--- config.mk ---
export PLATFORM = ihp-sg13g2
export DESIGN_NAME = display_resultado
export DESIGN_NICKNAME = d
export VERILOG_FILES = /design/src/rtl/display_resultado_pkg.sv /design/src/rtl/display_resultado_seg7_decoder.sv /design/src/rtl/display_resultado.sv
export SDC_FILE = /design/constraint.sdc
export NUM_CORES = 1
export LEC_CHECK = 0
export BUFFER_PORTS_ARGS = -buffer_cell sg13g2_buf_2
export CAP_MARGIN = 20
export CORE_MARGIN = 20
export CORE_UTILIZATION = 50
export DETAILED_ROUTE_END_ITERATION = 7
export PLACE_DENSITY_LB_ADDON = 0.25
export SLEW_MARGIN = 20
export SYNTH_ARGS = -nofsm -noshare
export SYNTH_HDL_FRONTEND = slang
export SYNTH_SLANG_ARGS = --single-unit
--- constraint.sdc ---
create_clock -name clk -period 1.6 [get_ports clk]
set_input_delay 0.16 -clock clk [delete_from_list [all_inputs] [get_ports clk]]
set_output_delay 0.16 -clock clk [all_outputs]
set_load 0.03 [all_outputs]
--- src/rtl/display_resultado_pkg.sv ---
// rtl/display_resultado_pkg.sv - shared types and constants for the result display
package display_resultado_pkg;

   // Conversion sequencer states
   typedef enum logic [1:0] {
      IDLE    = 2'd0,
      CONVERT = 2'd1,
      LOAD    = 2'd2
   } state_t;

   localparam int NUM_DIGITS = 5;
   localparam int DATA_W     = 14;
   localparam int BCD_W      = 4 * NUM_DIGITS;

   // Segment patterns are {g,f,e,d,c,b,a}, active-low
   localparam logic [6:0] BLANK = 7'b1111111;
   localparam logic [6:0] MINUS = 7'b0111111;

   // Digit table, element index = decimal digit
   localparam logic [9:0][6:0] SEG_TABLE = {
      7'b0010000,   // 9
      7'b0000000,   // 8
      7'b1111000,   // 7
      7'b0000010,   // 6
      7'b0010010,   // 5
      7'b0011001,   // 4
      7'b0110000,   // 3
      7'b0100100,   // 2
      7'b1111001,   // 1
      7'b1000000    // 0
   };

   // Add-3 correction applied to every BCD digit >= 5 before each shift
   function automatic logic [BCD_W-1:0] dabble_adjust(input logic [BCD_W-1:0] bcd);
      logic [BCD_W-1:0] adj;
      adj = bcd;
      for (int i = 0; i < NUM_DIGITS; i++) begin
         if (bcd[4*i +: 4] >= 4'd5) begin
            adj[4*i +: 4] = bcd[4*i +: 4] + 4'd3;
         end
      end
      return adj;
   endfunction

endpackage

--- src/rtl/display_resultado_seg7_decoder.sv ---
// rtl/display_resultado_seg7_decoder.sv - BCD digit to active-low 7-segment pattern
module seg7_decoder
   import display_resultado_pkg::*;
(
   input  logic [3:0] bcd,
   input  logic       blank,
   output logic [6:0] seg
);

   // Blanked or non-decimal codes light nothing
   always_comb begin
      seg = BLANK;
      if (!blank && (bcd <= 4'd9)) begin
         seg = SEG_TABLE[bcd];
      end
   end

endmodule

--- src/rtl/display_resultado.sv ---
// rtl/display_resultado.sv - signed result to multiplexed 6-digit 7-segment display
module display_resultado
   import display_resultado_pkg::*;
#(
   parameter int SCAN_DIV = 50000
)
(
   input  logic        clk,
   input  logic        reset,
   input  logic [13:0] result,
   input  logic        signal,
   input  logic        start,
   output logic        busy,
   output logic        done,
   output logic [6:0]  seg,
   output logic [5:0]  an
);

   localparam int SCAN_W = (SCAN_DIV > 2) ? $clog2(SCAN_DIV) : 1;
   localparam logic [SCAN_W-1:0] SCAN_LAST = SCAN_W'(SCAN_DIV - 1);
   localparam logic [3:0] LAST_ITER = 4'(DATA_W - 1);
   localparam logic [2:0] SIGN_POS = 3'(NUM_DIGITS);

   state_t            state;
   state_t            state_next;
   logic              capture;
   logic              step;
   logic              load;

   logic [DATA_W-1:0] shreg;
   logic [BCD_W-1:0]  bcd_work;
   logic [BCD_W-1:0]  bcd_adj;
   logic [3:0]        iter_cnt;
   logic              sign_lat;

   logic [BCD_W-1:0]  disp_bcd;
   logic              disp_sign;

   logic [SCAN_W-1:0] scan_cnt;
   logic [2:0]        digit_idx;

   logic [NUM_DIGITS-1:0] lead_zero;
   logic              upper_zero;
   logic [3:0]        dec_bcd;
   logic              dec_blank;
   logic [6:0]        dig_seg;

   // State register
   always_ff @(posedge clk) begin
      if (reset) begin
         state <= IDLE;
      end else begin
         state <= state_next;
      end
   end

   // Next-state and datapath strobes; start only counts while idle
   always_comb begin
      state_next = state;
      capture    = 1'b0;
      step       = 1'b0;
      load       = 1'b0;
      case (state)
         IDLE: begin
            if (start) begin
               capture    = 1'b1;
               state_next = CONVERT;
            end
         end
         CONVERT: begin
            step = 1'b1;
            if (iter_cnt == LAST_ITER) begin
               state_next = LOAD;
            end
         end
         LOAD: begin
            load       = 1'b1;
            state_next = IDLE;
         end
         default: state_next = IDLE;
      endcase
   end

   assign busy    = (state != IDLE);
   assign bcd_adj = dabble_adjust(bcd_work);

   // Double-dabble engine: latch operands, then one shift-and-add-3 per cycle, MSB first
   always_ff @(posedge clk) begin
      if (reset) begin
         shreg    <= '0;
         bcd_work <= '0;
         iter_cnt <= '0;
         sign_lat <= 1'b0;
      end else if (capture) begin
         shreg    <= result;
         sign_lat <= signal;
         bcd_work <= '0;
         iter_cnt <= '0;
      end else if (step) begin
         bcd_work <= {bcd_adj[BCD_W-2:0], shreg[DATA_W-1]};
         shreg    <= {shreg[DATA_W-2:0], 1'b0};
         iter_cnt <= iter_cnt + 4'd1;
      end
   end

   // Display registers only change on a completed conversion, so no partial value is shown
   always_ff @(posedge clk) begin
      if (reset) begin
         disp_bcd  <= '0;
         disp_sign <= 1'b0;
         done      <= 1'b0;
      end else begin
         done <= load;
         if (load) begin
            disp_bcd  <= bcd_work;
            disp_sign <= sign_lat;
         end
      end
   end

   // Free-running digit scan: each position stays lit for SCAN_DIV cycles
   always_ff @(posedge clk) begin
      if (reset) begin
         scan_cnt  <= '0;
         digit_idx <= 3'd0;
      end else if (scan_cnt == SCAN_LAST) begin
         scan_cnt  <= '0;
         digit_idx <= (digit_idx == SIGN_POS) ? 3'd0 : digit_idx + 3'd1;
      end else begin
         scan_cnt <= scan_cnt + 1'b1;
      end
   end

   // Active-low one-hot enable for the current position
   always_comb begin
      an = ~(6'b000001 << digit_idx);
   end

   // A digit is a leading zero when it and every higher digit are zero; units never blanks
   always_comb begin
      lead_zero  = '0;
      upper_zero = 1'b1;
      for (int i = NUM_DIGITS - 1; i >= 1; i--) begin
         upper_zero   = upper_zero && (disp_bcd[4*i +: 4] == 4'd0);
         lead_zero[i] = upper_zero;
      end
   end

   // Select the digit feeding the shared decoder
   always_comb begin
      dec_bcd   = 4'd0;
      dec_blank = 1'b1;
      case (digit_idx)
         3'd0: begin dec_bcd = disp_bcd[3:0];   dec_blank = lead_zero[0]; end
         3'd1: begin dec_bcd = disp_bcd[7:4];   dec_blank = lead_zero[1]; end
         3'd2: begin dec_bcd = disp_bcd[11:8];  dec_blank = lead_zero[2]; end
         3'd3: begin dec_bcd = disp_bcd[15:12]; dec_blank = lead_zero[3]; end
         3'd4: begin dec_bcd = disp_bcd[19:16]; dec_blank = lead_zero[4]; end
         default: begin dec_bcd = 4'd0; dec_blank = 1'b1; end
      endcase
   end

   seg7_decoder u_dec (
      .bcd   (dec_bcd),
      .blank (dec_blank),
      .seg   (dig_seg)
   );

   // Sign position bypasses the decoder
   always_comb begin
      seg = dig_seg;
      if (digit_idx == SIGN_POS) begin
         seg = disp_sign ? MINUS : BLANK;
      end
   end

endmodule

== Word level (Yosys, flattened, before mapping) ==
Memory sizes are Yosys's and may differ from the RTL's.
Index checks and enable logic that the tools add are counted.
Widths: inputs -> output; s select.

* $add $sub $neg: 8
* $lt $le $gt $ge: 7
* Equal/unequal tests: 11
* Shift operators: 1
* Multiplexer cells: 21
* Bitwise logic cells: 1
* Reductions and logical operators: 16

{| class="wikitable"
|+ Operators by type and width
! cell !! count
|-
| $mux 14 || 2
|-
| $mux 7 || 4
|-
| $ge 4x3->1 const B || 5
|-
| $pmux 4 s5 || 1
|-
| $add 16x1->16 const B || 1
|-
| $add 4x2->4 const B || 4
|-
| $eq 16x16->1 const B || 1
|-
| $logic_not 4->1 || 4
|-
| $mux 4 || 4
|-
| $eq 3x2->1 const B || 2
|-
| $eq 3x3->1 const B || 2
|-
| $mux 3 || 2
|-
| $not 6->6 || 1
|-
| $shl 1x3->6 const A || 1
|-
| $lt 4x5->1 const B || 1
|-
| $pmux 1 s5 || 1
|-
| $add 4x1->4 const B || 1
|-
| $eq 4x4->1 const B || 1
|-
| $le 4x4->1 const B || 1
|-
| $logic_and 1x1->1 || 4
|-
| $mux 1 || 4
|-
| $mux 2 || 2
|-
| $ne 2x2->1 const B || 2
|-
| $pmux 2 s2 || 1
|-
| other kinds (11) || 13
|}

* Flip-flop bits (word level): 82
* Memory bits (read-only): 112
* Logic and storage cells: 76
* Memories: 1

{| class="wikitable"
|+ Memories
! memory !! depth !! width !! rd ports !! clocked after Yosys merged registers in !! write ports !! RTL line !! text
|-
| (no name shown) || 16 || 7 || 1 || 0 || 0 || display_resultado_seg7_decoder.sv:14 || <nowiki>seg = SEG_TABLE[bcd];</nowiki>
|}

== Depth between registers and ports, before layout ==
Gate-level depths: netlist of the first run.

* Word-level depth: 9
* Depth in mapped cells: 8
* Depth with buffers taken out: 6

== Cells and area by module ==
From an unflattened synthesis of the first run, not the netlist that was laid out.

* Cells, all modules: 521
* Area total of the unflattened synthesis: 8107.9 µm²

{| class="wikitable"
|+ By module, submodules not included
! module !! instances !! cells an instance !! area an instance (µm²) !! seq. area each (µm²)
|-
| display_resultado || 1 || 488 || 7746.8 || 4017.1
|-
| seg7_decoder || 1 || 33 || 361.1 || 0.0
|}

== Least setup slack after synthesis of the first run ==
Ideal clock, no wire load.

* Kind: reg2out
* From: reg digit_idx[1]
* To: out seg[3]
* Arrival: 1.269 ns
* Data required time: 1.440 ns
* Setup slack: 0.171 ns
* Cell stages (with the launch flop): 9
* Buffers on the path: 2
* Cells stage by stage: dfrbpq_1 -> buf_8 -> nor2_2 -> nand2_1 -> o21ai_1 -> buf_2 -> or3_1 -> a21o_1 -> nand4_1

* Cells in the longest elaborated chain, start to end: 6
* Elaborated cells between the ends (all ways): 15
* Classes of those cells: 1 x order compare; 5 x eq/ne; 5 x mux; 3 x reduce/logical; 1 x memory

{| class="wikitable"
|+ Ends and longest elaborated chain
! element !! RTL line !! text
|-
| from (decl) || display_resultado.sv:40 || <nowiki>logic [2:0] digit_idx;</nowiki>
|-
| from (signal assigned) || display_resultado.sv:128 || <nowiki>digit_idx <= (digit_idx == SIGN_POS) ? 3'd0 : digit_idx + 3'd1;</nowiki>
|-
| $eq 3x3->1 (tied with other cells) || display_resultado.sv:153 || <nowiki>case (digit_idx)</nowiki>
|-
| $pmux 4 s5 or $pmux 1 s5 (tied branches) || display_resultado.sv:153 ||
|-
| $mem_v2 16x7 (tied with other cells) || -- ||
|-
| $mux 7 (implied by the code) or $logic_and 1x1->1 (tied branches) || display_resultado_seg7_decoder.sv:14, display_resultado_seg7_decoder.sv:13 ||
|-
| $mux 7 || display_resultado_seg7_decoder.sv:13 || <nowiki>if (!blank && (bcd <= 4'd9)) begin</nowiki>
|-
| $mux 7 (*) || display_resultado.sv:172 || <nowiki>if (digit_idx == SIGN_POS) begin</nowiki>
|-
| to (decl) || display_resultado.sv:15 || <nowiki>output logic [6:0] seg,</nowiki>
|}

Mark *: on every way between the ends. The rest lies on a longest branch, timed or not. The select of a mux whose other input is x is not followed.

== Final worst setup path of the first run ==
* From: reg digit_idx[1]
* To: out seg[6]

Same word-level chain as after synthesis.

==> results of run 1 <==
[cell families (layout without fill, tap and decap cells)]
| logic type | count (synthesis) | after routing | share of synthesized area (%) |
|---|---|---|---|
| AND/OR/NAND/NOR | 215 | 215 | 22.6 |
| AO/OA/AOI/OAI | 108 | 108 | 13.4 |
| flip-flops | 82 | 82 | 51.0 |
| buffers and inverters | 58 | 142 | 5.97 |
| XOR/XNOR | 25 | 25 | 4.61 |
| multiplexers | 10 | 10 | 2.30 |
| other | 1 | 82 | 0.0922 |
[cells in the final DEF (no fill, tap or decap), types with 5 or more instances in the layout]
master,count
dfrbpq_1,79
nand2_1,78
mux2_1,10
or2_1,8
a21oi_1,51
nor2b_1,6
inv_1,26
nor2_2,5
o21ai_1,23
nor3_1,14
nor2_1,48
xor2_1,12
buf_2,45
buf_1,47
nand3_1,15
nand2_2,8
xnor2_1,13
buf_8,20
nand4_1,6
nand2b_1,8
nor4_1,5
tiehi,82
a22oi_1,26
[registers in the layout, indices dropped and copies added (netlist names)]
register   count
bcd_work      20
digit_idx      3
disp_bcd      20
disp_sign      1
done           1
iter_cnt       4
scan_cnt      16
shreg         14
sign_lat       1
state          2
[worst max-delay path, stage by stage (launching register included)]
cell and delay (ns):
dfrbpq_2 0.24, buf_2 0.10, nor2_2 0.04, buf_2 0.09, buf_1 0.07, nand3_1 0.05
nand3_1 0.14, or3_1 0.18, and3_1 0.08, a22oi_1 0.08, buf_2 0.14
[layout make-up]
class / count / area share, %
repair buffers: 99 / 9.42
clock buffers: 17 / 4.14
tie cells: 82 / 6.28
clock inverters: 14 / 0.804
inverters: 12 / 0.689
multi-input cells: 358 / 36.2
flip-flops and latches: 82 / 42.5
[layer usage]
layer	routed length (um)	GRT usage (%)	up-vias	part of all wire, %
Metal2	7380	17.9	1633	56
Metal4	380	0.117	2	2.9
Metal5	2	0	-	0.015
Metal3	5330	10.0	84	41
Metal1	-	-	1984	-
[final timing paths]
kind	cells past startpoint	end	slack, ns	startpoint
worst min-delay path	3	shreg[13]$_SDFFE_PP0P_	0.05	result[13]
worst max register to register	6	scan_cnt[15]$_SDFF_PP0_	0.26	scan_cnt[0]$_SDFF_PP0_
worst min register to register	2	shreg[13]$_SDFFE_PP0P_	0.30	shreg[13]$_SDFFE_PP0P_
worst max-delay path	10	seg[6]	-0.10	digit_idx[1]$_SDFFE_PP0P_
[stage by stage]
| step | setup slack, ns | setup TNS [ns] | power, uW | hold WS [ns] |
|---|---|---|---|---|
| after floorplan | 0.171 | 0 | 3010 | 0.266 |
| after global placement | 0.166 | 0 | 3060 | 0.287 |
| after detailed placement | 0.0947 | 0 | 3070 | 0.293 |
| after CTS | -0.0956 | -0.454 | 4420 | 0.0341 |
| after global routing | -0.193 | -1.26 | 4540 | 0.0233 |
| final | -0.101 | -0.489 | 4380 | 0.0468 |
[where the power goes]
part	switching, uW	total (uW)	internal [uW]
clock network	560	1340	780
logic	119	185	65.7
registers	29.1	2860	2830
total	708	4380	3680
[what timing repair did]
action / CTS / global route
setup buffers: 29 / 3
hold buffers: 3 / 0
pin swaps: 17 / 11
setup endpoints to repair: 7 / 8
resized for setup: 27 / 6
hold endpoints to repair: 3 / 0
cloned: 0 / 0
==> results.py, run 1 <==
metrics = {
    "status": {
        "status": "complete, but fails checks",
        "violations": "max-fanout violations, negative setup slack",
    },
    "worst_setup_path": {
        "crit_fanout": 7,
        "arrival_ns": 1.54,
        "cp-start-kind": "flip-flop",
        "crit_path_end_kind": "primary output",
        "critPathKind": "reg -> out",
        "worstPathRequired_ns": 1.44,
    },
    "placement": {
        "postPlaceCellArea_um2": 8630,
        "gp_congestion": 0.485,
        "hpwlAfterDp_um": 9540,
        "io_buffers": 32,
        "dp_cells": 603,
    },
    "cells_and_area": {
        "fin_area_um2": 9470,
        "utilization_pct": 62.5,
        "final.fill_count": 819,
        "multi_input_area_um2": 3430,
        "area_delta_synth_final_pct": 20.3,
        "drive_above_1_share_pct": 13.7,
        "diodes": 0,
        "seqCellArea_um2": 4020,
        "instances_no_fill": 664,
        "nNetsFinal": 670,
    },
    "sta": {
        "period_needed_ns": 1.70,
        "period_share_pct": 106,
        "setup_violations": 7,
        "rsz0062_at_grt": "true",
        "drv_slew": 0,
        "tightest_slew_ns": 0.340,
        "fin_skew_ns": 0.00755,
        "finalHoldViolCount": 0,
        "relSlewSlack_pct": 86.4,
        "max_freq_ghz": 0.588,
        "drv_fanout": 1,
        "setup_ws_ns": -0.101,
    },
    "detailed_routing": {
        "drc": 0,
        "num_vias": 3703,
        "wl_um": 13100,
        "ant_nets": 0,
        "dr.pass1.iters": 4,
        "vias_per_cell": 5.58,
        "drtIter0Drc": 188,
        "detail_route.wl_per_cell_um": 19.7,
    },
    "clock_tree": {
        "h-tree-depth": 4,
        "clk_path_buf_depth": 2,
        "path_clk_slew_ns": 0.04,
        "clock_sinks": 82,
        "clkLatencyLatePin_ns": 0.34,
        "cts_tree": "done",
        "root_buffer": "buf_4",
        "cts_buffers": 17,
    },
    "yosys": {
        "netlist_instances": 499,
        "synth.distinct_cells": 35,
        "syn_area_um2": 7880,
        "ys_seq_area_share_pct": 51.0,
        "synth.most_common_cell": "nand2_1",
        "synthFlopType": "dfrbpq_1",
        "synth_top_area_cell": "dfrbpq_1",
        "yosysWarnings": 1,
        "synth_seq_cells": 82,
        "syn_area_per_cell_um2": 15.8,
        "synth_top_cell_area_share_pct": 51.0,
        "synthTopCellsByCount": "86 x nand2_1, 82 x dfrbpq_1, 53 x a21oi_1",
        "synthTopCellsByArea": "dfrbpq_1 51%, nand2_1 7.9%, a21oi_1 6.1%",
    },
    "hold_path": {
        "hp-class": "in -> reg",
    },
    "floorplan": {
        "tap_cells": 0,
        "start_util_pct": 52.0,
        "core_area_um2": 15200,
        "die_w_um": 166,
        "rows": 32,
        "dieArea_um2": 27400,
        "dieHeight_um": 166,
        "io_pins": 33,
    },
    "run": {
        "drv_cap": 0,
    },
    "global_routing": {
        "grt_overflow": 0,
        "grt_max_degree": 17,
        "grt_pass1_vias": 3744,
        "grt_pass1_wl_um": 21800,
        "gr-usage-all-layers_pct": 6.78,
        "antenna_found_initial": 0,
    },
    "pwr": {
        "power_density_nw_per_um2": 463,
        "power.leakage_uw": 0.394,
        "max-vdd-ir-drop_mv": 10.4,
    },
}
No activity file was read; power rests on OpenSTA's default activity.
==> inputs of run 2 (changes only) <==
- SETUP_SLACK_MARGIN: not set -> 0.1
==> results.py, run 2 (synthesis gave the netlist of run 1 again) <==
metrics = {
    "detailed_routing": {
        "wl_um": 13100,
        "num_vias": 3699,
        "drc": 0,
        "vias_per_cell": 5.53,
        "drtIter0Drc": 178,
        "ant_nets": 0,
        "dr.pass1.iters": 4,
        "detail_route.wl_per_cell_um": 19.6,
    },
    "hold_path": {
        "hp-start": "result[13]",
        "hp-class": "in -> reg",
        "hold_depth": 3,
        "min_to": "shreg[13]$_SDFFE_PP0P_",
    },
    "placement": {
        "postPlaceCellArea_um2": 8630,
        "dp_cells": 603,
        "io_buffers": 32,
        "hpwlAfterDp_um": 9540,
        "gp_congestion": 0.485,
    },
    "sta": {
        "rsz0062_at_grt": "true",
        "period_share_pct": 106,
        "tightest_slew_ns": 0.339,
        "fin_skew_ns": 0.00830,
        "setup_violations": 8,
        "relSlewSlack_pct": 86.5,
        "drv_slew": 0,
        "setup_ws_ns": -0.0907,
        "max_freq_ghz": 0.591,
        "drv_fanout": 1,
        "finalHoldWorstSlack_ns": 0.0440,
        "period_needed_ns": 1.69,
        "finalHoldViolCount": 0,
    },
    "global_routing": {
        "metal3_usage_pct": 10.0,
        "grt_use_metal4_pct": 0.117,
        "grt_pass1_wl_um": 21800,
        "top_usage_layer": "Metal2",
        "grt_overflow": 0,
        "gr-usage-all-layers_pct": 6.78,
        "antenna_found_initial": 0,
        "grt_pass1_vias": 3744,
        "groute.layer.metal2.usage_pct": 17.9,
        "grt_max_degree": 17,
    },
    "pwr": {
        "seq_power_share_pct": 65.2,
        "switching_share_pct": 16.2,
        "power.leakage_uw": 0.392,
        "combPwrFrac_pct": 4.2,
        "p_clk_share_pct": 30.6,
        "power_density_nw_per_um2": 461,
        "max-vdd-ir-drop_mv": 10.6,
        "switchingPower_uw": 708,
        "power_uw": 4390,
        "intPower_uw": 3680,
    },
    "floorplan": {
        "io_pins": 33,
        "dieHeight_um": 166,
        "dieArea_um2": 27400,
        "tap_cells": 0,
        "rows": 32,
        "core_area_um2": 15200,
        "die_w_um": 166,
        "start_util_pct": 52.0,
    },
    "worst_setup_path": {
        "worstPathRequired_ns": 1.44,
        "arrival_ns": 1.53,
        "r2r_end": "scan_cnt[15]$_SDFF_PP0_",
        "rr_startpoint": "scan_cnt[0]$_SDFF_PP0_",
        "crit_fanout": 7,
        "crit_path_end_kind": "primary output",
        "r2r_cells": 6,
        "r2r_slack_ns": 0.26,
        "cp-start-kind": "flip-flop",
        "critPathKind": "reg -> out",
    },
    "cells_and_area": {
        "drive_above_1_share_pct": 12.9,
        "diodes": 0,
        "nNetsFinal": 675,
        "area_delta_synth_final_pct": 20.6,
        "instances_no_fill": 669,
        "final.fill_count": 820,
        "seqCellArea_um2": 4020,
        "biggestRegsByFlops": "bcd_work x20, disp_bcd x20, scan_cnt x16",
        "fin_area_um2": 9500,
        "multi_input_area_um2": 3430,
        "mostFrequentLayoutCells": "82 x tiehi, 81 x nand2_1, 80 x dfrbpq_1",
        "layout_commonest_cell": "tiehi",
    },
    "clock_tree": {
        "clock_sinks": 82,
        "h-tree-depth": 4,
        "clk_path_buf_depth": 2,
        "cts_tree": "done",
        "path_clk_slew_ns": 0.04,
        "clkLatencyLatePin_ns": 0.34,
        "root_buffer": "buf_4",
        "cts_buffers": 17,
    },
    "status": {
        "violations": "max-fanout violations, negative setup slack",
        "status": "complete, but fails checks",
    },
    "run": {
        "drv_cap": 0,
    },
}
## run 2: routing by layer
| layer | part of all wire [%] | vias to the layer above | wire length (um) |
|---|---|---|---|
| Metal1 | - | 1995 | - |
| Metal2 | 57 | 1622 | 7440 |
| Metal3 | 41 | 82 | 5320 |
| Metal4 | 2.9 | 0 | 375 |
| Metal5 | 0 | - | 0 |
## run 2: power by group through the flow
stage	registers, uW	clock network [uW]	logic [uW]
3_5_place_dp	2890	0	178
5_1_grt	2860	1460	212
2_1_floorplan	2870	0	141
3_3_place_gp	2890	0	173
4_1_cts	2860	1380	183
6_report	2860	1340	185
## run 2: layout make-up
type | instances | area share (%)
timing repair buffer | 104 | 9.76
clock inverter | 14 | 0.802
tie | 82 | 6.26
inverter | 12 | 0.687
multi-input combinational | 358 | 36.1
clock buffer | 17 | 4.12
sequential | 82 | 42.3
## run 2: worst max-delay path by stage
| stage | startpoint | to | slack (ns) | cells past startpoint |
|---|---|---|---|---|
| finish | digit_idx[1]$_SDFFE_PP0P_ | seg[4] | -0.09 | 8 |
| global route | digit_idx[1]$_SDFFE_PP0P_ | seg[6] | -0.22 | 9 |
| CTS | digit_idx[1]$_SDFFE_PP0P_ | seg[4] | -0.1 | 8 |
| detailed placement | digit_idx[1]$_SDFFE_PP0P_ | seg[4] | 0.09 | 8 |
| global placement | digit_idx[1]$_SDFFE_PP0P_ | seg[6] | 0.17 | 8 |
| floorplan | digit_idx[1]$_SDFFE_PP0P_ | seg[3] | 0.17 | 8 |
## run 2: what timing repair did
item                       CTS  global route
hold endpoints to repair     3             0
setup buffers               29             3
hold buffers                 3             0
pin swaps                   14             7
setup endpoints to repair    7             8
resized for setup           23             6
## run 2: metrics by stage
| stage | TNS [ns] | utilization, % | setup WS [ns] |
|---|---|---|---|
| global route | -1.54 | 62.7 | -0.216 |
| floorplan | 0 | - | 0.171 |
| detailed placement | 0 | 56.9 | 0.0947 |
| finish | -0.553 | 62.7 | -0.0907 |
| CTS | -0.481 | 62.4 | -0.0956 |
| global placement | 0 | 56.9 | 0.166 |
## run 2: worst max-delay path: stages, from the launching register on
cell and delay [ns]:
dfrbpq_2 0.24, buf_1 0.10, mux2_1 0.16, a22oi_1 0.09, o21ai_1 0.14, buf_2 0.13
o21ai_1 0.11, nand3_1 0.10, buf_2 0.13
==> inputs of run 3 (changes only) <==
- REMOVE_ABC_BUFFERS: not set -> 1
==> results.py, run 3 (synthesis gave the netlist of run 1 again) <==
metrics = {
    "pwr": {
        "p_clk_share_pct": 30.3,
        "seq_power_share_pct": 65.5,
        "power_density_nw_per_um2": 468,
        "intPower_uw": 3680,
        "switchingPower_uw": 691,
        "switching_share_pct": 15.8,
        "max-vdd-ir-drop_mv": 6.91,
        "power_uw": 4370,
        "power.leakage_uw": 0.405,
        "combPwrFrac_pct": 4.2,
    },
    "sta": {
        "setup_ws_ns": -0.109,
        "drv_slew": 0,
        "finalHoldViolCount": 0,
        "period_share_pct": 107,
        "fin_skew_ns": 0.00411,
        "max_freq_ghz": 0.585,
        "drv_fanout": 1,
        "tightest_slew_ns": 0.296,
        "period_needed_ns": 1.71,
        "relSlewSlack_pct": 88.2,
        "rsz0062_at_grt": "true",
        "setup_violations": 7,
    },
    "worst_setup_path": {
        "arrival_ns": 1.55,
        "r2r_cells": 7,
        "crit_fanout": 7,
        "r2r_end": "scan_cnt[10]$_SDFF_PP0_",
        "slowest_stage": "dfrbpq_2",
        "rr_startpoint": "scan_cnt[0]$_SDFF_PP0_",
        "crit_path_end_kind": "primary output",
        "r2r_slack_ns": 0.32,
        "critPathKind": "reg -> out",
        "slowest_delay_ns": 0.24,
        "cp-start-kind": "flip-flop",
        "worstPathRequired_ns": 1.44,
        "worstPathCellList": "mux2_1 > a22oi_1 > o21ai_1 > buf_1 > buf_2 > or2_1 > o21ai_1 > nand3_1 > buf_2",
    },
    "cells_and_area": {
        "utilization_pct": 61.6,
        "area_delta_synth_final_pct": 18.5,
        "mostFrequentLayoutCells": "84 x nand2_1, 82 x tiehi, 79 x dfrbpq_1",
        "diodes": 0,
        "nNetsFinal": 661,
        "drive_above_1_share_pct": 11.1,
        "layout_commonest_cell": "nand2_1",
        "biggestRegsByFlops": "bcd_work x20, disp_bcd x20, scan_cnt x16",
        "instances_no_fill": 655,
    },
    "global_routing": {
        "grt_overflow": 0,
        "gr-usage-all-layers_pct": 6.44,
        "grt_pass1_wl_um": 20600,
        "grt_pass1_vias": 3571,
        "antenna_found_initial": 0,
        "grt_max_degree": 17,
    },
    "floorplan": {
        "tap_cells": 0,
        "die_w_um": 166,
        "rows": 32,
        "dieArea_um2": 27400,
        "dieHeight_um": 166,
        "start_util_pct": 52.0,
        "io_pins": 33,
        "core_area_um2": 15200,
    },
    "clock_tree": {
        "root_buffer": "buf_4",
        "clk_path_buf_depth": 2,
        "cts_buffers": 17,
        "clkLatencyLatePin_ns": 0.33,
        "cts_tree": "done",
        "clock_sinks": 82,
        "path_clk_slew_ns": 0.03,
        "h-tree-depth": 4,
    },
    "hold_path": {
        "hp-start": "result[3]",
        "min_to": "shreg[3]$_SDFFE_PP0P_",
        "hold_depth": 3,
        "hp-class": "in -> reg",
    },
    "status": {
        "status": "complete, but fails checks",
        "violations": "max-fanout violations, negative setup slack",
    },
    "placement": {
        "hpwlAfterDp_um": 9330,
        "io_buffers": 32,
        "gp_congestion": 0.503,
        "dp_cells": 602,
    },
    "run": {
        "drv_cap": 0,
    },
    "detailed_routing": {
        "drc": 0,
        "detail_route.wl_per_cell_um": 19.2,
        "drtIter0Drc": 211,
        "wl_um": 12600,
        "num_vias": 3689,
        "dr.pass1.iters": 4,
        "ant_nets": 0,
        "vias_per_cell": 5.63,
    },
}
## run 3: cell types whose count changed in the layout (fill, tap and decap cells not counted), moves of 2 or more
cell     before  now
buf_2        44   36
nand2_2       5    2
buf_8        20   17
buf_1        53   48
buf_4         1    3
nand2_1      81   84
## run 3: worst max path at each step
stage,depth (start not counted),startpoint,end
floorplan,4,state[0]$_SDFFE_PP0P_,shreg[10]$_SDFFE_PP0P_
global placement,8,digit_idx[1]$_SDFFE_PP0P_,seg[6]
detailed placement,8,digit_idx[1]$_SDFFE_PP0P_,seg[6]
CTS,8,digit_idx[1]$_SDFFE_PP0P_,seg[6]
global route,9,digit_idx[1]$_SDFFE_PP0P_,seg[4]
finish,9,digit_idx[1]$_SDFFE_PP0P_,seg[4]
## run 3: power by group through the flow
stage               sequential [uW]  clock (uW)  combinational [uW]
finish                         2860        1320                 183
global route                   2860        1440                 208
CTS                            2860        1360                 180
detailed placement             2890           0                 175
global placement               2890           0                 169
floorplan                      2880           0                 112
## run 3: metal layers
metal   vias up  GRT usage [%]  wire length [um]
Metal5        -              0                 0
Metal1     1964              -                 -
Metal3       66           9.87              5550
Metal2     1659           16.6              6590
Metal4        0         0.0336               413
## run 3: what timing repair did
action,in CTS,in global routing
hold buffers,3,0
pin swaps,9,9
cloned,0,0
endpoints found under the hold margin,3,0
resized for setup,10,7
setup buffers,12,7
setup endpoints to repair,7,7
## run 3: final cells by class
type / count / area, um2
fillers: 810 / 5820
flip-flops and latches: 82 / 4020
multi-input cells: 358 / 3400
repair buffers: 90 / 777
tie cells: 82 / 595
clock buffers: 17 / 392
clock inverters: 14 / 76.2
inverters: 12 / 65.3
## run 3: critical path: cells and delay by family, from the launching register on
kind	cells	cell delay, ns
AND/OR/NAND/NOR	2	0.23
AO/OA/AOI/OAI	3	0.25
multiplexers	1	0.19
flip-flops	1	0.24
buffers and inverters	3	0.29
## run 3: stage by stage
step                TNS, ns  hold slack [ns]  setup WS, ns  instance area, um2
floorplan             -3.83            0.213        -0.271                8060
global placement          0            0.287         0.132                8610
detailed placement        0            0.293        0.0789                8610
CTS                  -0.287           0.0361       -0.0789                9250
global route          -1.46           0.0268        -0.226                9330
finish               -0.564           0.0501        -0.109                9330
